## src/rtl/clock_pkg.sv

```systemverilog
// Shared types and constants for the alarm-clock front panel.
package clock_pkg;

  // Packed time word: hours, minutes, seconds (17 bits in total).
  typedef struct packed {
    logic [4:0] hours;
    logic [5:0] minutes;
    logic [5:0] seconds;
  } time_t;

  localparam int TIME_W_DEF = $bits(time_t);

  // Mode indices with a fixed meaning; further modes follow these.
  localparam int MODE_CLOCK = 0;
  localparam int MODE_ALARM = 1;

  // Per-button hold-to-repeat state.
  typedef enum logic [1:0] {
    IDLE   = 2'd0,
    HOLD   = 2'd1,
    REPEAT = 2'd2,
    LOCKED = 2'd3
  } rpt_state_e;

endpackage

```

## src/rtl/btn_repeat.sv

```systemverilog
// Converts one debounced button level into a press pulse followed by
// auto-repeat pulses while the button stays down. A lock request (mode
// advance) while the button is down suppresses pulses until release.
module btn_repeat
  import clock_pkg::*;
#(
  parameter int HOLD_CYCLES   = 1024,
  parameter int REPEAT_CYCLES = 256
) (
  input  logic clk,
  input  logic reset,
  input  logic in_signal,
  input  logic lock,
  output logic pulse
);

  localparam int CNT_MAX = (HOLD_CYCLES > REPEAT_CYCLES) ? HOLD_CYCLES : REPEAT_CYCLES;
  localparam int CNT_W   = $clog2(CNT_MAX);
  localparam logic [CNT_W-1:0] HOLD_LAST = CNT_W'(HOLD_CYCLES - 1);
  localparam logic [CNT_W-1:0] RPT_LAST  = CNT_W'(REPEAT_CYCLES - 1);

  rpt_state_e       state_q, state_d;
  logic [CNT_W-1:0] cnt_q, cnt_d;
  logic             prev_q, prev_d;
  logic             rise;
  logic             pulse_c;

  // The pulse is produced here combinationally; the top registers it
  // together with the routing so every output still comes from a flop.
  assign pulse = pulse_c;

  // Next-state, counter and pulse decision for the repeat generator.
  always_comb begin
    state_d = state_q;
    cnt_d   = cnt_q;
    pulse_c = 1'b0;
    prev_d  = in_signal;
    rise    = in_signal & ~prev_q;
    if (!in_signal) begin
      // Release always wins, even over a counter that expires now.
      state_d = IDLE;
      cnt_d   = '0;
    end else if (lock) begin
      // Mode changed under a held button: wait for a fresh press.
      state_d = LOCKED;
      cnt_d   = '0;
    end else begin
      case (state_q)
        IDLE: begin
          if (rise) begin
            state_d = HOLD;
            cnt_d   = '0;
            pulse_c = 1'b1;
          end
        end
        HOLD: begin
          if (cnt_q == HOLD_LAST) begin
            state_d = REPEAT;
            cnt_d   = '0;
            pulse_c = 1'b1;
          end else begin
            cnt_d = cnt_q + 1'b1;
          end
        end
        REPEAT: begin
          if (cnt_q == RPT_LAST) begin
            cnt_d   = '0;
            pulse_c = 1'b1;
          end else begin
            cnt_d = cnt_q + 1'b1;
          end
        end
        LOCKED: begin
          state_d = LOCKED;
        end
        default: begin
          state_d = IDLE;
          cnt_d   = '0;
        end
      endcase
    end
  end

  // State register; edge history resets high so a button held through
  // reset is not mistaken for a new press.
  always_ff @(posedge clk) begin
    if (reset) begin
      state_q <= IDLE;
      cnt_q   <= '0;
      prev_q  <= 1'b1;
    end else begin
      state_q <= state_d;
      cnt_q   <= cnt_d;
      prev_q  <= prev_d;
    end
  end

endmodule

```

## src/rtl/multi_mode_router.sv

```systemverilog
// Front-panel router: cycles the active mode, steers edit pulses to the
// active mode's consumer, selects its time for display and falls back to
// the clock mode after a period of inactivity.
module multi_mode_router
  import clock_pkg::*;
#(
  parameter int NUM_MODES      = 3,
  parameter int NUM_BTNS       = 2,
  parameter int TIME_W         = TIME_W_DEF,
  parameter int HOLD_CYCLES    = 1024,
  parameter int REPEAT_CYCLES  = 256,
  parameter int TIMEOUT_CYCLES = 2 ** 26,
  localparam int MODE_W        = (NUM_MODES > 2) ? $clog2(NUM_MODES) : 1
) (
  input  logic                          clk,
  input  logic                          reset,
  input  logic                          mode_btn,
  input  logic [NUM_BTNS-1:0]           in_edit_btns,
  input  logic [NUM_MODES*TIME_W-1:0]   times_in,
  output logic [NUM_MODES*NUM_BTNS-1:0] edit_pulses,
  output logic [MODE_W-1:0]             mode,
  output logic [TIME_W-1:0]             display_time,
  output logic                          timeout_evt
);

  localparam int TO_W = $clog2(TIMEOUT_CYCLES);
  localparam logic [TO_W-1:0]   TMO_LAST   = TO_W'(TIMEOUT_CYCLES - 2);
  localparam logic [MODE_W-1:0] MODE_LAST  = MODE_W'(NUM_MODES - 1);
  localparam logic [MODE_W-1:0] MODE_HOME  = MODE_W'(MODE_CLOCK);

  logic                          mode_prev_q, mode_prev_d;
  logic [MODE_W-1:0]             mode_q, mode_d;
  logic [TO_W-1:0]               tmo_cnt_q, tmo_cnt_d;
  logic                          tmo_evt_q, tmo_evt_d;
  logic [NUM_MODES*NUM_BTNS-1:0] edit_q, edit_d;
  logic [NUM_BTNS-1:0]           btn_pulse;
  logic                          mode_rise;
  logic                          tmo_hit;
  logic                          mode_adv;

  for (genvar b = 0; b < NUM_BTNS; b++) begin : g_btn
    btn_repeat #(
      .HOLD_CYCLES  (HOLD_CYCLES),
      .REPEAT_CYCLES(REPEAT_CYCLES)
    ) u_rpt (
      .clk      (clk),
      .reset    (reset),
      .in_signal(in_edit_btns[b]),
      .lock     (mode_adv),
      .pulse    (btn_pulse[b])
    );
  end

  // Mode stepping: a mode_btn edge advances, an expired inactivity count
  // returns home. The timeout test looks only at the counter so the lock
  // fed to the generators never depends on their own pulses; the counter
  // is cleared by every pulse, so a pulse and a timeout cannot coincide
  // unless HOLD_CYCLES exceeds the timeout.
  always_comb begin
    mode_prev_d = mode_btn;
    mode_rise   = mode_btn & ~mode_prev_q;
    tmo_hit     = ~mode_rise & (mode_q != MODE_HOME) & (tmo_cnt_q == TMO_LAST);
    mode_adv    = mode_rise | tmo_hit;
    tmo_evt_d   = tmo_hit;
    mode_d      = mode_q;
    if (tmo_hit) begin
      mode_d = MODE_HOME;
    end else if (mode_rise) begin
      mode_d = (mode_q == MODE_LAST) ? '0 : mode_q + 1'b1;
    end
  end

  // Inactivity counter and edit-pulse routing into the current mode slice.
  always_comb begin
    tmo_cnt_d = tmo_cnt_q + 1'b1;
    if (mode_rise || (|btn_pulse) || (mode_q == MODE_HOME) || tmo_hit) begin
      tmo_cnt_d = '0;
    end
    edit_d = '0;
    edit_d[int'(mode_q)*NUM_BTNS +: NUM_BTNS] = btn_pulse;
  end

  // Registered control state and outputs.
  always_ff @(posedge clk) begin
    if (reset) begin
      mode_prev_q <= 1'b1;
      mode_q      <= MODE_HOME;
      tmo_cnt_q   <= '0;
      tmo_evt_q   <= 1'b0;
      edit_q      <= '0;
    end else begin
      mode_prev_q <= mode_prev_d;
      mode_q      <= mode_d;
      tmo_cnt_q   <= tmo_cnt_d;
      tmo_evt_q   <= tmo_evt_d;
      edit_q      <= edit_d;
    end
  end

  assign mode         = mode_q;
  assign edit_pulses  = edit_q;
  assign timeout_evt  = tmo_evt_q;
  assign display_time = times_in[int'(mode_q)*TIME_W +: TIME_W];

endmodule

```

## config.mk

```make
export PLATFORM = ihp-sg13g2
export DESIGN_NAME = multi_mode_router
export DESIGN_NICKNAME = d
export VERILOG_FILES = /design/src/rtl/clock_pkg.sv /design/src/rtl/btn_repeat.sv /design/src/rtl/multi_mode_router.sv
export SDC_FILE = /design/constraint.sdc
export NUM_CORES = 1
export LEC_CHECK = 0
export BUFFER_PORTS_ARGS = -buffer_cell sg13g2_buf_2
export CAP_MARGIN = 40
export CORE_ASPECT_RATIO = 0.7
export CORE_MARGIN = 17
export CORE_UTILIZATION = 45
export DETAILED_ROUTE_END_ITERATION = 8
export PLACE_DENSITY = 0.68
export SYNTH_ARGS = -nofsm -noshare
export SYNTH_HDL_FRONTEND = slang
export SYNTH_SLANG_ARGS = --single-unit
```

## constraint.sdc

```tcl
create_clock -name clk -period 2.5 [get_ports clk]
set_input_delay 0.5 -clock clk [delete_from_list [all_inputs] [get_ports clk]]
set_output_delay 0.5 -clock clk [all_outputs]
set_load 0.02 [all_outputs]
```

## ihp-sg13g2_excerpts/config.mk

```make
# Some lines of ihp-sg13g2/config.mk
# The design's config.mk overrides what is set with ?=.
export DONT_USE_CELLS += \
sg13g2_lgcp_1 \
sg13g2_sighold \
sg13g2_slgcp_1 \
sg13g2_dfrbp_2
export MIN_ROUTING_LAYER    ?= Metal2
export MAX_ROUTING_LAYER    ?= Metal5
```

## ihp-sg13g2_excerpts/tech.lef

```lef
# Some lines of ihp-sg13g2/lef/sg13g2_tech.lef
LAYER Metal2
  TYPE ROUTING ;
  DIRECTION VERTICAL ;
  PITCH 0.48 ;
  WIDTH 0.20 ;
END Metal2
LAYER Metal3
  TYPE ROUTING ;
  DIRECTION HORIZONTAL ;
  PITCH 0.42 ;
  WIDTH 0.20 ;
END Metal3
LAYER Metal4
  TYPE ROUTING ;
  DIRECTION VERTICAL ;
  PITCH 0.48 ;
  WIDTH 0.20 ;
END Metal4
LAYER Metal5
  TYPE ROUTING ;
  DIRECTION HORIZONTAL ;
  PITCH 0.42 ;
  WIDTH 0.20 ;
END Metal5
# Some lines of ihp-sg13g2/lef/sg13g2_stdcell.lef
SITE CoreSite
  CLASS CORE ;
  SIZE 0.48 BY 3.78 ;
END CoreSite
```

## ihp-sg13g2_excerpts/setRC.tcl

```tcl
# Some lines of ihp-sg13g2/setRC.tcl
# Resistance in kohm and capacitance in pF, per um of wire. Final timing uses extracted values instead.
set_layer_rc -layer Metal2 -resistance 2.53519E-03 -capacitance 1.69121E-04
set_layer_rc -layer Metal3 -resistance 1.54329E-03 -capacitance 1.82832E-04
set_layer_rc -layer Metal4 -resistance 6.31424E-04 -capacitance 1.66454E-04
set_layer_rc -layer Metal5 -resistance 6.84051E-04 -capacitance 8.57431E-05
set_wire_rc -signal -resistance 2.07259E-03 -capacitance 1.73072E-04
set_wire_rc -clock -resistance 2.48603E-03 -capacitance 1.44812E-04
```

## ihp-sg13g2_excerpts/cells.lib

```liberty
/* An excerpt, not the whole library; the values are those that the flow read. Cells: for some kinds
   of gate, the type with the most instances after synthesis of run 1. Some cells of the worst setup
   path after layout of run 1 are included. Delay tables are given for some arcs of that path. The
   other tables are samples, cut to their first index points. Other cells, attributes and tables are
   omitted. */
/* ihp-sg13g2/lib/sg13g2_stdcell_typ_1p20V_25C.lib */
library (sg13g2_stdcell_typ_1p20V_25C) {
  delay_model : table_lookup;
  capacitive_load_unit (1,pf);
  leakage_power_unit : "1pW";
  time_unit : "1ns";
  voltage_unit : "1V";
  nom_temperature : 25;
  nom_voltage : 1.2;
  operating_conditions (sg13g2_stdcell_typ_1p20V_25C) {
    process : 1;
    temperature : 25;
    voltage : 1.2;
  }
  lu_table_template (TIMING_DELAY_7x7ds1) {
    variable_1 : input_net_transition;
    variable_2 : total_output_net_capacitance;
  }
  power_lut_template (passive_POWER_7x1ds1) {
    variable_1 : input_transition_time;
  }
  cell (sg13g2_a21oi_1) {
    area : 9.072;
    cell_leakage_power : 114.477;
    pin (Y) {
      direction : "output";
      function : "!((A1*A2)+B1)";
    }
    pin (A1) {
      direction : "input";
      capacitance : 0.00301392;
      rise_capacitance : 0.00298592;
      fall_capacitance : 0.00304192;
    }
    pin (A2) {
      direction : "input";
      capacitance : 0.00304949;
      rise_capacitance : 0.00309582;
      fall_capacitance : 0.00300316;
    }
    pin (B1) {
      direction : "input";
      capacitance : 0.00287829;
      rise_capacitance : 0.0029488;
      fall_capacitance : 0.00280779;
    }
  }
  cell (sg13g2_dfrbpq_1) {
    area : 48.9888;
    cell_leakage_power : 510.516;
    pin (Q) {
      direction : "output";
      function : "IQ";
      timing () {
        related_pin : "CLK";
        timing_sense : non_unate;
        timing_type : rising_edge;
        cell_rise (TIMING_DELAY_7x7ds1) {
          index_1 ("0.0186, 0.0966, 0.174, 0.3294, 0.6408, 1.263, 2.5074");
          index_2 ("0.001, 0.0234, 0.039, 0.0648, 0.108, 0.18, 0.3");
          values ( \
            "0.156312, 0.221556, 0.264872, 0.336742, 0.456284, 0.655461, 0.98727", \
            "0.193883, 0.259702, 0.303134, 0.374646, 0.494267, 0.693571, 1.02603", \
            "0.219552, 0.28525, 0.328671, 0.400172, 0.519756, 0.718981, 1.05283", \
            "0.258003, 0.323679, 0.367198, 0.438686, 0.558207, 0.75734, 1.0894", \
            "0.313349, 0.378983, 0.422406, 0.494019, 0.613563, 0.812697, 1.14462", \
            "0.389671, 0.455303, 0.498808, 0.570266, 0.689911, 0.889149, 1.22102", \
            "0.492522, 0.55849, 0.601935, 0.673454, 0.793027, 0.992345, 1.32417" \
          );
        }
      }
    }
    pin (CLK) {
      direction : "input";
      capacitance : 0.00276968;
      rise_capacitance : 0.00296935;
      fall_capacitance : 0.00253673;
      internal_power () {
        rise_power (passive_POWER_7x1ds1) {
          index_1 ("0.0186, 0.0966, 0.174");
          values ( \
            "0.0110468, 0.0106605, 0.0106869" \
          );
        }
      }
    }
    pin (D) {
      direction : "input";
      capacitance : 0.00141962;
      rise_capacitance : 0.00140953;
      fall_capacitance : 0.00142972;
    }
    pin (RESET_B) {
      direction : "input";
      capacitance : 0.00508666;
      rise_capacitance : 0.00509659;
      fall_capacitance : 0.00507838;
    }
    ff (IQ,IQN) {
      clear : "RESET_B'";
      clocked_on : "CLK";
      next_state : "D";
    }
  }
  cell (sg13g2_nand2_1) {
    area : 7.2576;
    cell_leakage_power : 81.2456;
    pin (Y) {
      direction : "output";
      function : "!(A*B)";
    }
    pin (A) {
      direction : "input";
      capacitance : 0.00288593;
      rise_capacitance : 0.00292764;
      fall_capacitance : 0.00284422;
    }
    pin (B) {
      direction : "input";
      capacitance : 0.00297812;
      rise_capacitance : 0.00309603;
      fall_capacitance : 0.0028602;
    }
  }
  cell (sg13g2_o21ai_1) {
    area : 9.072;
    pin (Y) {
      direction : "output";
      function : "!((A1+A2)*B1)";
      timing () {
        related_pin : "A2";
        timing_sense : negative_unate;
        timing_type : combinational;
        cell_fall (TIMING_DELAY_7x7ds1) {
          index_1 ("0.0186, 0.0966, 0.174, 0.3294, 0.6408, 1.263, 2.5074");
          index_2 ("0.001, 0.0234, 0.039, 0.0648, 0.108, 0.18, 0.3");
          values ( \
            "0.0393224, 0.133673, 0.19786, 0.304057, 0.481726, 0.777599, 1.27088", \
            "0.0625656, 0.168741, 0.233757, 0.340186, 0.518086, 0.81456, 1.30742", \
            "0.0752713, 0.197652, 0.26575, 0.373535, 0.551716, 0.848064, 1.34173", \
            "0.0903018, 0.244209, 0.320506, 0.435625, 0.617644, 0.914489, 1.40805", \
            "0.105905, 0.314431, 0.408094, 0.540585, 0.739224, 1.04678, 1.54334", \
            "0.119384, 0.412472, 0.536391, 0.703169, 0.938571, 1.28172, 1.80436", \
            "0.127418, 0.532428, 0.707497, 0.935265, 1.23622, 1.65535, 2.25106" \
          );
        }
      }
    }
    pin (A1) {
      direction : "input";
      capacitance : 0.00337155;
      rise_capacitance : 0.00346418;
      fall_capacitance : 0.00327892;
    }
    pin (A2) {
      direction : "input";
      capacitance : 0.0033406;
      rise_capacitance : 0.00352754;
      fall_capacitance : 0.00315366;
    }
    pin (B1) {
      direction : "input";
      capacitance : 0.00320963;
      rise_capacitance : 0.00329962;
      fall_capacitance : 0.00311964;
    }
  }
}
```

* Word-level counts from Yosys, hierarchy flattened
Cells that the tools add are included.
** Word-level totals
- Bits in registers :: 62
- Latch bits :: 0
- Bits in writable memories :: 0
- Memory bits (read-only) :: 0
- Output and inout port bits :: 26
- Memories kept :: 0
** Cells by class
- Add/subtract/negate cells :: 5
- $mul :: 1
- Div/mod/pow operators :: 0
- $lt $le $gt $ge :: 0
- Equal/unequal tests :: 18
- Shift-type cells :: 3
- Multiplexer cells :: 29
- Bitwise gates (word level) :: 13
- Reductions and logical operators :: 22
** Operators by type and width (count)
- 10-bit two-way mux :: 6
- 10-bit one-hot mux with 3 select lines :: 2
- 51-bit by 8-bit variable part select with 17-bit output :: 1
- 3-bit negator with 33-bit output :: 1
- 2-bit by 33-bit variable shift with 6-bit output (first input constant) :: 1
- 2-bit by 33-bit variable part select with 6-bit output :: 1
- 26-bit by 1-bit adder with 26-bit output (second input constant) :: 1
- 26-bit == test (second input constant) :: 1
- 10-bit by 1-bit adder with 10-bit output (second input constant) :: 2
- 10-bit == test (second input constant) :: 2
- 10-bit by 8-bit == test with 1-bit output (second input constant) :: 2
- 2-bit two-way mux :: 7
- 2-bit one-hot mux with 3 select lines :: 2
- 2-bit == test (second input constant) :: 5
- 1-bit two-way mux :: 10
- 2-bit OR reduction :: 5
- 4-bit nonzero test :: 2
- 2-bit by 5-bit multiplier with 7-bit output (second input constant) :: 1
- 6-bit AND :: 1
- 2-bit logical NOT :: 3
- 3-bit by 1-bit inequality test with 1-bit output (second input constant) :: 2
- 3-bit by 2-bit inequality test with 1-bit output (second input constant) :: 2
- 1-bit inverter :: 6
- 1-bit one-hot mux with 3 select lines :: 2
- 11 further kinds :: 23

* Longest topological paths before layout
Gate-level depths: netlist of run 1.
- Depth after elaboration :: 13
- Gate-level depth with buffers :: 9

* Cells and area by module
From an unflattened synthesis of run 1, not the netlist that was laid out.
** Unflattened totals
- Cell total of the unflattened synthesis :: 447
- Area total of the unflattened synthesis :: 6693.2 sq um
** Modules (own cells, without submodules)
- multi_mode_router :: times used 1, cells an instance 251, area an instance 3754.0 sq um, seq. area each 1763.6 sq um
- btn_repeat :: times used 2, cells an instance 98, area an instance 1469.6 sq um, seq. area each 636.9 sq um

* Worst setup path after synthesis of run 1
OpenSTA, ideal clock, no wires.
- Path kind :: register -> output
- Start point :: register mode_q[1], in the netlist mode[1]
- End point :: output port display_time[10]
- Arrival time :: 1.030 ns
- Required time :: 2.000 ns
- Slack :: 0.970 ns
- Cell stages (with the launch flop) :: 8
- Path buffers :: 3
- Path through :: dfrbpq_1 -> buf_1 -> inv_1 -> nor2_1 -> buf_1 -> buf_1 -> nand2_1 -> o21ai_1
** On the way
- Word-level cells in the longest chain between the ends :: 2
** Ends and longest elaborated chain
- from (decl) :: RTL line multi_mode_router.sv:32 : logic [MODE_W-1:0] mode_q, mode_d;
- from (signal assigned) :: RTL line multi_mode_router.sv:93 : mode_q <= mode_d;
- 2-bit by 5-bit multiplier with 7-bit output :: RTL line multi_mode_router.sv:103 : assign display_time = times_in[int'(mode_q)*TIME_W +: TIME_W];
- 51-bit by 8-bit variable part select with 17-bit output :: RTL line multi_mode_router.sv:103
- to (decl) :: RTL line multi_mode_router.sv:22 : output logic [TIME_W-1:0] display_time,
No other way between the ends.

* Final worst setup path of run 1
- Start point :: register mode_q[0], in the netlist mode[0]
- End point :: output port display_time[1]
The elaborated chain is that of the path after synthesis.

* The excerpt's cells in the synthesized netlist of run 1
** Cells by type
- dfrbpq_1 :: count 62, area of all instances 3037.3 sq um
- a21oi_1 :: count 42, area of all instances 381.0 sq um
- nand2_1 :: count 40, area of all instances 290.3 sq um
- o21ai_1 :: count 34, area of all instances 308.4 sq um
- other types (29) :: count 274, area of all instances 2817.4 sq um
- all cells :: count 452, area of all instances 6834.5 sq um

* Slew, load and delay along the final worst setup path of run 1
With extracted wires. A load is pins plus wire; the timer also models wire resistance, so a delay can differ from the table's value at that load.
** Start of the path
- Path kind :: register -> output
- Clock arrival at the launching flip-flop :: 0.2860 ns
** Arcs
- dfrbpq_1 :: arc CLK->Q, edges rise->rise, input wire delay 0.0000 ns, input transition 0.0262 ns, load capacitance 0.0275 pF, arc delay 0.2364 ns
- buf_1 :: arc A->X, edges rise->rise, input wire delay 0.0004 ns, input transition 0.1171 ns, load capacitance 0.0246 pF, arc delay 0.1582 ns
- buf_1 :: arc A->X, edges rise->rise, input wire delay 0.0001 ns, input transition 0.1068 ns, load capacitance 0.0345 pF, arc delay 0.1830 ns
- buf_1 :: arc A->X, edges rise->rise, input wire delay 0.0002 ns, input transition 0.1464 ns, load capacitance 0.0340 pF, arc delay 0.1923 ns
- nor2b_1 :: arc A->Y, edges rise->fall, input wire delay 0.0004 ns, input transition 0.1443 ns, load capacitance 0.0068 pF, arc delay 0.0735 ns
- a21oi_1 :: arc B1->Y, edges fall->rise, input wire delay 0.0001 ns, input transition 0.0495 ns, load capacitance 0.0055 pF, arc delay 0.0823 ns
- o21ai_1 :: arc A2->Y, edges rise->fall, input wire delay 0.0001 ns, input transition 0.0742 ns, load capacitance 0.0037 pF, arc delay 0.0684 ns
- buf_2 :: arc A->X, edges fall->fall, input wire delay 0.0000 ns, input transition 0.0585 ns, load capacitance 0.0234 pF, arc delay 0.1098 ns
** End of the path
- Arrival time :: 1.3916 ns
- Required time :: 2.0000 ns
- Slack :: 0.6084 ns

==> summary.md, run 1 <==
| Metric | Value |
|---|---|
| Status | finished with violations |
| Setup crit end kind | primary output |
| Xor/xnor cell area share of the yosys netlist | 6.584% |
| Site Rows | 26 |
| Filler-free cell count of the finished design | 605 |
| Global-route wire length before repair | 21640 um |
| Reg clk slew, reported paths | 0.03 ns |
| # hold bufs at CTS | 0 |
| Dominant synthesized flop cell | dfrbpq_1 |
| Clock Sinks | 62 |
| # Post-CTS Setup Buffers | 0 |
| Peak Freq | 528.7 MHz |
| Compound-Gate Fraction of Synth Area | 12.47% |
| Fin. max-slew vios | 0 |
| DP HPWL | 10160 um |
| Die width | 181.3 um |
| CTS resizes | 0 |
| Metal4 wire len | 118 um |
| Area grow syn2layout | 26.44% |
| Setup violators final | 0 |
| Vias/cell | 5.673 |
| Die Ht | 137.1 um |
| Yosys warnings | 1 |
| PD cells | 328.4 nW/um2 |
| Post-route cell area | 8642 um2 |
| RSZ-0062 raised after global routing | false |
| PortBufs | 81 |
| CORE AREA | 14440 um2 |
| Metal3 wire len | 6851 um |
| Main area contributors after synthesis | dfrbpq_1, a21oi_1, o21ai_1 |
| Number of max-fanout violations in the final report | 1 |
| # diodes | 0 |
| Synthesized area | 6835 um2 |
| CP delay by family, top | buffers and inverters |
| Crit path arrival time | 1.39 ns |
| Setup Skew | 0.01058 ns |
| Crit-path max cell delay | 0.24 ns |
| WP buf/inv | 4 |
| GRT busiest layer | Metal2 |
| Total Neg Setup Slack | 0 ns |
| Total number of vias | 3432 |
| Root Driver | buf_8 |
| CP Launch Type | flip-flop |
| Critical-path top delay cell | dfrbpq_1 |
| GR Metal3 Demand/Resource | 13.34% |
| Dpl cells | 586 |
| Routed wire length | 13470 um |
| Failing checks | max-fanout violations |
| Maxcap violations | 0 |
| Post-Syn Instances | 452 |
| H-tree depth | 4 |
| Nets | 661 |
| TritonRoute pass-1 iters | 4 |
| Flops & latches, synth | 62 |
| Mean Syn Cell Area | 15.12 um2 |
| Starting Density | 47.35% |
| Share of the synthesized area in the top cell type | 44.44% |
| WS Path Type | flip-flop to primary output |
| Worst min path class | flip-flop to flip-flop |
| Largest family of logic cells by synthesized area | simple AND/OR/NAND/NOR gates |
| Worst skew pair latency | 0.29 ns |
| Final Hold Vio Count | 0 |
| CTS Buffer Depth | 2 |
| Slew headroom | 83.57% |
| Drt wl/cell | 22.26 um |
| Fill cells | 758 |
| Post-route clock period utilization | 75.66% |
| Post-route ant nets | 0 |
| DR iter-0 viols | 208 |
| Post-DP Area | 7882 um2 |
| Synth cell count leaders | dfrbpq_1, a21oi_1, nand2_1 |
| Final RePlAce weighted congestion | 0.6106 |
| Leak Pwr | 412.2 nW |
| Num CTS Buffers | 17 |
| Crit path required time | 2.00 ns |
| Residual DRC count | 0 |
| Total GRT Usage | 7.405% |
| Multiplexer share of the synthesized area | 0.2655% |
| Synth cell types | 33 |
| Most common cell in the netlist | dfrbpq_1 |
| Num ports | 82 |
| GR Util Metal4 | 0% |
| Number of global-route vias before repair | 3572 |
| Final Critical Period | 1.892 ns |
| Fraction of layout instances using a drive strength above 1 | 17.52% |
| Pin count of the biggest net entering global routing | 17 |
| Sequential area share after synthesis | 44.44% |
| Global routing Metal2 resource utilization | 16.60% |
| DIE AREA | 24860 um2 |
| Crit-path cells | buf_1 > buf_1 > buf_1 > nor2b_1 > a21oi_1 > o21ai_1 > buf_2 |
| Actual slew at the worst max-slew pin | 0.4119 ns |
| CTS tree | done |
| Tap Count | 0 |
| Worst VDD drop | 15.99 mV |
| Post-layout util | 59.87% |
| Total gr overflow | 0 |
| CP most frequent cell | buf_1 |
| Simple-Gate Fraction of Synth Area | 30.03% |
| Post-synth top area cell | dfrbpq_1 |
| Metal2 WL | 6497 um |
| CP Max Fanout | 8 |
| Initial antenna violation count | 0 |
| Overall Power | 2.838 mW |
-- worst min-delay path, delay by kind of cell, from the launching register on --
family,cells,cell delay (ns)
flops,1,0.19
simple gates,1,0.05
compound gates,1,0.05
-- layout make-up --
class	instances	area, um2	area share (%)
Tie cell	62	450.0	5.207
Timing Repair Buffer	113	967.1	11.19
Inverter	10	54.43	0.6299
Sequential cell	62	3037	35.15
Multi-Input combinational cell	339	3373	39.03
Clock buffer	17	749.3	8.671
Clock inverter	2	10.89	0.1260
-- kinds of logic (layout without fill, tap and decap cells) --
family,count (synthesis),after routing
simple gates,217,217
compound gates,90,90
flops,62,62
buf+inv,50,142
xor+xnor,31,31
other cells,1,62
mux,1,1
-- stage by stage --
step | worst slack, ns | hold WS, ns
global placement | 0.7416 | 0.3074
floorplan | 0.9697 | 0.2844
finish | 0.6084 | 0.3247
detailed placement | 0.6892 | 0.3116
CTS | 0.5949 | 0.3193
global route | 0.5053 | 0.3361
-- worst paths after layout --
kind	slack, ns	startpoint	depth (start not counted)	endpoint
setup / recovery	0.61	mode[0]	7	display_time[1]
hold reg to reg	0.32	g_btn[1].u_rpt.cnt_q[7]	2	g_btn[1].u_rpt.cnt_q[7]
hold / removal	0.32	g_btn[1].u_rpt.cnt_q[7]	2	g_btn[1].u_rpt.cnt_q[7]
setup reg to reg	0.73	tmo_cnt_q[5]	7	tmo_cnt_q[17]
-- where the power goes --
group / switching [mW] / total, mW / internal, mW
logic: 0.102 / 0.167 / 0.0657
clock network: 0.360 / 1.32 / 0.957
registers: 0.00425 / 1.35 / 1.35
-- routing by layer --
| metal | vias up | share of wire, % |
|---|---|---|
| Metal1 | 1873 | - |
| Metal2 | 1518 | 48 |
| Metal3 | 39 | 51 |
| Metal4 | 2 | 0.88 |
| Metal5 | - | 0.022 |
-- cells in the final DEF, fill, tap and decap left out, drive strengths merged, types with 19 or more instances in the layout --
master,Yosys,final
buf,40,130
dfrbpq,62,62
tiehi,1,62
a21oi,42,42
nand2,40,40
nor2,37,37
o21ai,34,34
nor4,31,31
nor2b,28,28
nand3,21,21
xor2,19,19
-- flip-flops by register name, indices dropped and copies added, names as in the netlist --
name                 count
edit_pulses              6
g_btn.u_rpt.cnt_q       20
g_btn.u_rpt.prev_q       2
g_btn.u_rpt.state_q      4
mode                     2
mode_prev_q              1
timeout_evt              1
tmo_cnt_q               26
No activity file was read; power rests on OpenSTA's default activity.
==> run 2, diff against run 1 <==
clock period = 1.92 ns   (was 2.5 ns; I/O delays follow)
==> run 2 against run 1 <==
Net effect: the run still ends with max-fanout violations unresolved; final cell count up 0.17%; critical path depth down 1; core utilization up 0.063 points.
==> summary.md, run 2 (synthesis gave the netlist of run 1 again) <==
| Metric | Value |
|---|---|
| Maxcap violations | 0 (unchanged) |
| Nets | 662 (was 661) |
| Root Driver | buf_8 (unchanged) |
| Total Neg Setup Slack | 0 ns (unchanged) |
| Initial antenna violation count | 0 (unchanged) |
| CP most frequent cell | buf_1 (unchanged) |
| Worst VDD drop | 3.434 mV (was 15.99 mV) |
| GR Util Metal4 | 0.01797% (was 0%) |
| Area of the multi-input gates | 3373 um2 (unchanged) |
| Clock Sinks | 62 (unchanged) |
| Total GRT Usage | 7.131% (was 7.405%) |
| CP Launch Type | flip-flop (unchanged) |
| Leak Pwr | 406.8 nW (was 412.2 nW) |
| DP HPWL | 10150 um (was 10160 um) |
| # Post-CTS Setup Buffers | 0 (unchanged) |
| Crit-path cells | buf_1 > buf_1 > buf_1 > a21oi_1 > o21ai_1 > buf_2 (was buf_1 > buf_1 > buf_1 > nor2b_1 > a21oi_1 > o21ai_1 > buf_2) |
| Final Critical Period | 1.751 ns |
| Residual DRC count | 0 (unchanged) |
| Most common cell after layout, fill and taps aside | buf_2 (unchanged) |
| CORE AREA | 14440 um2 (unchanged) |
| Final RePlAce weighted congestion | 0.6096 (was 0.6106) |
| # diodes | 0 (unchanged) |
| Max reg flops | 26 (unchanged) |
| # hold bufs at CTS | 0 (unchanged) |
| Fraction of layout instances using a drive strength above 1 | 17.66% (was 17.52%) |
| Total number of vias | 3421 (was 3432) |
| Global-route wire length before repair | 20940 um (was 21640 um) |
| Number of max-fanout violations in the final report | 1 (unchanged) |
| WP buf/inv | 4 (unchanged) |
| Post-route clock period utilization | 91.21% |
| Overall Power | 3.695 mW (was 2.838 mW) |
| Worst skew pair latency | 0.29 ns (about the same) |
| CP delay by family, top | buffers and inverters (unchanged) |
| GRT busiest layer | Metal2 (unchanged) |
| Failing checks | max-fanout violations (unchanged) |
| Pre-CTS setup slack | 0.2677 ns (was 0.6892 ns) |
| DIE AREA | 24860 um2 (unchanged) |
| Starting Density | 47.35% (unchanged) |
| Pin count of the biggest net entering global routing | 17 (unchanged) |
| Crit-path max cell delay | 0.23 ns (was 0.24 ns) |
| Vias/cell | 5.645 (was 5.673) |
| PD cells | 427.1 nW/um2 (was 328.4 nW/um2) |
| Final Worst Setup Slack | 0.1687 ns (was 0.6084 ns) |
| CP Max Fanout | 8 (unchanged) |
| Global routing Metal2 resource utilization | 15.85% (was 16.60%) |
| Num ports | 82 (unchanged) |
| DR iter-0 viols | 243 (was 208) |
| Critical-path top delay cell | dfrbpq_1 (unchanged) |
| H-tree depth | 4 (unchanged) |
| Register area | 3037 um2 (unchanged) |
| CTS Buffer Depth | 2 (unchanged) |
| PortBufs | 81 (unchanged) |
| Final Hold Vio Count | 0 (unchanged) |
| RSZ-0062 raised after global routing | false (unchanged) |
| Reg clk slew, reported paths | 0.03 ns (about the same) |
| Tap Count | 0 (unchanged) |
| Status | finished with violations (unchanged) |
| Worst min path class | primary input to flip-flop (was flip-flop to flip-flop) |
| Site Rows | 26 (unchanged) |
| Fin Hold WS | 0.2814 ns (was 0.3247 ns) |
| CTS tree | done (unchanged) |
| Actual slew at the worst max-slew pin | 0.4124 ns (was 0.4119 ns) |
| TritonRoute pass-1 iters | 4 (unchanged) |
| Number of global-route vias before repair | 3491 (was 3572) |
| Crit path arrival time | 1.37 ns (was 1.39 ns) |
| Num CTS Buffers | 17 (unchanged) |
| Peak Freq | 571.0 MHz |
| Slew headroom | 83.55% (was 83.57%) |
| Fin. max-slew vios | 0 (unchanged) |
| Die Ht | 137.1 um (unchanged) |
| Routed wire length | 13040 um (was 13470 um) |
| Setup Skew | 0.003652 ns (was 0.01058 ns) |
| Die width | 181.3 um (unchanged) |
| Metal2 WL | 6132 um (was 6497 um) |
| Post-route ant nets | 0 (unchanged) |
| Drt wl/cell | 21.51 um (was 22.26 um) |
| Setup violators final | 0 (unchanged) |
| Setup crit end kind | primary output (unchanged) |
| Metal3 wire len | 6694 um (was 6851 um) |
| Crit path required time | 1.54 ns (was 2.00 ns) |
| WS Path Type | flip-flop to primary output (unchanged) |
| GR Metal3 Demand/Resource | 12.94% (was 13.34%) |
| Total gr overflow | 0 (unchanged) |
| Most frequent cells in the layout | buf_2, dfrbpq_1, tiehi (unchanged) |
| CTS resizes | 0 (unchanged) |
| Fill cells | 782 (was 758) |
| Metal4 wire len | 151 um (was 118 um) |
| Biggest register | tmo_cnt_q (unchanged) |
| Area grow syn2layout | 26.57% (was 26.44%) |
[run 2: worst paths after layout]
| check | start | to | slack (ns) | depth (start not counted) |
|---|---|---|---|---|
| worst max-delay path | mode[0] | display_time[6] | 0.17 | 6 |
| worst min-delay path | reset | timeout_evt | 0.28 | 2 |
| worst max register to register | g_btn[1].u_rpt.state_q[1] | tmo_cnt_q[17] | 0.35 | 6 |
| worst min register to register | g_btn[0].u_rpt.cnt_q[7] | g_btn[0].u_rpt.cnt_q[7] | 0.32 | 2 |
[run 2: per-layer routing]
metal | vias up | share of wire, %
Metal5 | - | 0.44
Metal4 | 4 | 1.2
Metal3 | 38 | 51
Metal2 | 1516 | 47
Metal1 | 1863 | -
[run 2: worst reg2reg max path: stages, from the launching register on]
cell and delay, ns:
dfrbpq_1 0.23, buf_1 0.14, xnor2_1 0.20, nand3_1 0.12
nand3_1 0.31, buf_1 0.26, nor4_1 0.18
[run 2: final cells by class]
type | instances | share of cell area (%)
Sequential cell | 62 | 35.11
Tie cell | 62 | 5.201
Clock buffer | 17 | 8.662
Timing Repair Buffer | 114 | 11.28
Inverter | 10 | 0.6292
Clock inverter | 2 | 0.1258
Multi-Input combinational cell | 339 | 38.99
[run 2: report_power, final]
part           internal, mW  switching [mW]
Combinational        0.0857           0.131
Sequential             1.76         0.00599
Clock                  1.25           0.469
[run 2: through the flow]
stage / instance area [um2] / std cells / util [%]
6_report: 8651 / 606 / 59.93
5_1_grt: 8651 / 606 / 59.93
4_1_cts: 8651 / 606 / 59.93
3_5_place_dp: 7891 / 587 / 54.66
3_3_place_gp: 7891 / 587 / 54.66
2_1_floorplan: 7278 / 513 / -
==> run 3, diff against run 2 <==
BUFFER_PORTS_ARGS = -buffer_cell sg13g2_buf_4   (was -buffer_cell sg13g2_buf_2)
CAP_MARGIN = 5   (was 40)
clock period = 1.8 ns   (was 1.92 ns; I/O delays follow)
==> run 3 against run 2 <==
Net effect: sequential share of layout area shrank 2.0 points; flip-flop and latch count is the same; sequential power grew 7%; critical path depth shrank 1; via count grew 1.3%; setup slack lost 0.0029 ns; global-route usage grew 0.52 points; largest power group unchanged; register-to-register slack lost 0.18 ns; combinational power grew 28%; the run still ends with max-fanout violations unresolved; core utilization grew 3.6 points.
==> summary.md, run 3 (synthesis gave the netlist of run 1 again) <==
| Metric | Value |
|---|---|
| Status | finished with violations (unchanged) |
| Failing checks | max-fanout violations (unchanged) |
| Fin. max-slew vios | 0 (unchanged) |
| Initial antenna violation count | 0 (unchanged) |
| Drt wl/cell | 22.20 um (was 21.51 um) |
| Final Worst Setup Slack | 0.1658 ns (was 0.1687 ns) |
| Number of max-fanout violations in the final report | 1 (unchanged) |
| CTS tree | done (unchanged) |
| CORE AREA | 14440 um2 (unchanged) |
| Residual DRC count | 0 (unchanged) |
| Vias/cell | 5.623 (was 5.645) |
| Post-DP Area | 8406 um2 (was 7891 um2) |
| Final RePlAce weighted congestion | 0.6225 (was 0.6096) |
| Metal4 wire len | 154 um (was 151 um) |
| Site Rows | 26 (unchanged) |
| # diodes | 0 (unchanged) |
| DIE AREA | 24860 um2 (unchanged) |
| DR iter-0 viols | 158 (was 243) |
| Total gr overflow | 0 (unchanged) |
| Setup Skew | 0.004582 ns (was 0.003652 ns) |
| Slew headroom | 85.21% (was 83.55%) |
| Biggest register | tmo_cnt_q (unchanged) |
| Peak Freq | 611.9 MHz |
| PortBufs | 81 (unchanged) |
| Die Ht | 137.1 um (unchanged) |
| H-tree depth | 4 (unchanged) |
| Filler-free cell count of the finished design | 616 (was 606) |
| Fraction of layout instances using a drive strength above 1 | 17.69% (was 17.66%) |
| Metal3 wire len | 7084 um (was 6694 um) |
| Num ports | 82 (unchanged) |
| Crit path required time | 1.44 ns (was 1.54 ns) |
| RSZ-0062 raised after global routing | false (unchanged) |
| Starting Density | 47.35% (unchanged) |
| Total GRT Usage | 7.655% (was 7.131%) |
| Num CTS Buffers | 17 (unchanged) |
| PD cells | 434.0 nW/um2 (was 427.1 nW/um2) |
| Number of global-route vias before repair | 3681 (was 3491) |
| Actual slew at the worst max-slew pin | 0.3710 ns (was 0.4124 ns) |
| Pre-CTS setup slack | 0.1575 ns (was 0.2677 ns) |
| Total Neg Setup Slack | 0 ns (unchanged) |
| Post-layout util | 63.52% (was 59.93%) |
| Most common cell after layout, fill and taps aside | buf_4 (was buf_2) |
| Fin Hold WS | 0.2470 ns (was 0.2814 ns) |
| Nets | 672 (was 662) |
| Post-route cell area | 9170 um2 (was 8651 um2) |
| WS Path Type | flip-flop to primary output (unchanged) |
| Reg clk slew, reported paths | 0.03 ns (about the same) |
| Total number of vias | 3464 (was 3421) |
| Root Driver | buf_8 (unchanged) |
| Dpl cells | 597 (was 587) |
| Register area | 3037 um2 (unchanged) |
| Tap Count | 0 (unchanged) |
| Overall Power | 3.980 mW (was 3.695 mW) |
| Crit path arrival time | 1.27 ns (was 1.37 ns) |
| Routed wire length | 13680 um (was 13040 um) |
| Worst skew pair latency | 0.29 ns (about the same) |
| Post-route clock period utilization | 90.79% |
| Setup violators final | 0 (unchanged) |
| Fill cells | 737 (was 782) |
| DP HPWL | 10660 um (was 10150 um) |
| Worst VDD drop | 6.052 mV (was 3.434 mV) |
| Worst min path class | primary input to flip-flop (unchanged) |
| Max reg flops | 26 (unchanged) |
| CP Launch Type | flip-flop (unchanged) |
| Clock Sinks | 62 (unchanged) |
| Final Critical Period | 1.634 ns |
| Maxcap violations | 0 (unchanged) |
| Pin count of the biggest net entering global routing | 17 (unchanged) |
| Final Hold Vio Count | 0 (unchanged) |
| Post-route ant nets | 0 (unchanged) |
| Area of the multi-input gates | 3377 um2 (was 3373 um2) |
| Die width | 181.3 um (unchanged) |
| Most frequent cells in the layout | buf_4, dfrbpq_1, tiehi (was buf_2, dfrbpq_1, tiehi) |
| Metal2 WL | 6436 um (was 6132 um) |
| # Post-CTS Setup Buffers | 0 (unchanged) |
| CP Max Fanout | 8 (unchanged) |
| Global-route wire length before repair | 22180 um (was 20940 um) |
| TritonRoute pass-1 iters | 4 (unchanged) |
| Setup crit end kind | primary output (unchanged) |
| Leak Pwr | 387.3 nW (was 406.8 nW) |
| Area grow syn2layout | 34.17% (was 26.57%) |
| CTS Buffer Depth | 2 (unchanged) |
run 3: power by group:
group | internal, mW | switching (mW)
registers | 1.87 | 0.00671
clock network | 1.33 | 0.493
logic | 0.134 | 0.143
run 3: final cells by class:
class / count / area share (%)
clock buffer: 17 / 8.172
tie: 62 / 4.907
multi-input combinational: 339 / 36.82
clock inverter: 2 / 0.1187
timing repair buffer: 124 / 16.26
inverter: 10 / 0.5936
sequential: 62 / 33.12
run 3: metal layers:
layer	track usage, %	share of wire (%)	up-vias
Metal2	16.60	47	1538
Metal3	14.22	52	37
Metal4	0	1.1	0
Metal5	0	0	-
Metal1	-	-	1889
run 3: critical path: stages (launching register included):
cell and delay [ns]:
dfrbpq_1 0.25, buf_1 0.18, buf_1 0.19, a21oi_1 0.11, o21ai_1 0.12, buf_4 0.13
run 3: final timing paths:
kind,from,to,slack (ns),cells after the start
max,mode[0],display_time[0],0.17,5
max reg2reg,g_btn[1].u_rpt.state_q[1],tmo_cnt_q[15],0.17,7
min,reset,timeout_evt,0.25,2
min reg2reg,g_btn[0].u_rpt.cnt_q[7],g_btn[0].u_rpt.cnt_q[7],0.31,2
run 3: repair_timing:
action                                  4_1_cts  5_1_grt
hold buffers                                  0        0
resized for setup                             0        1
endpoints found under the setup margin        0        8
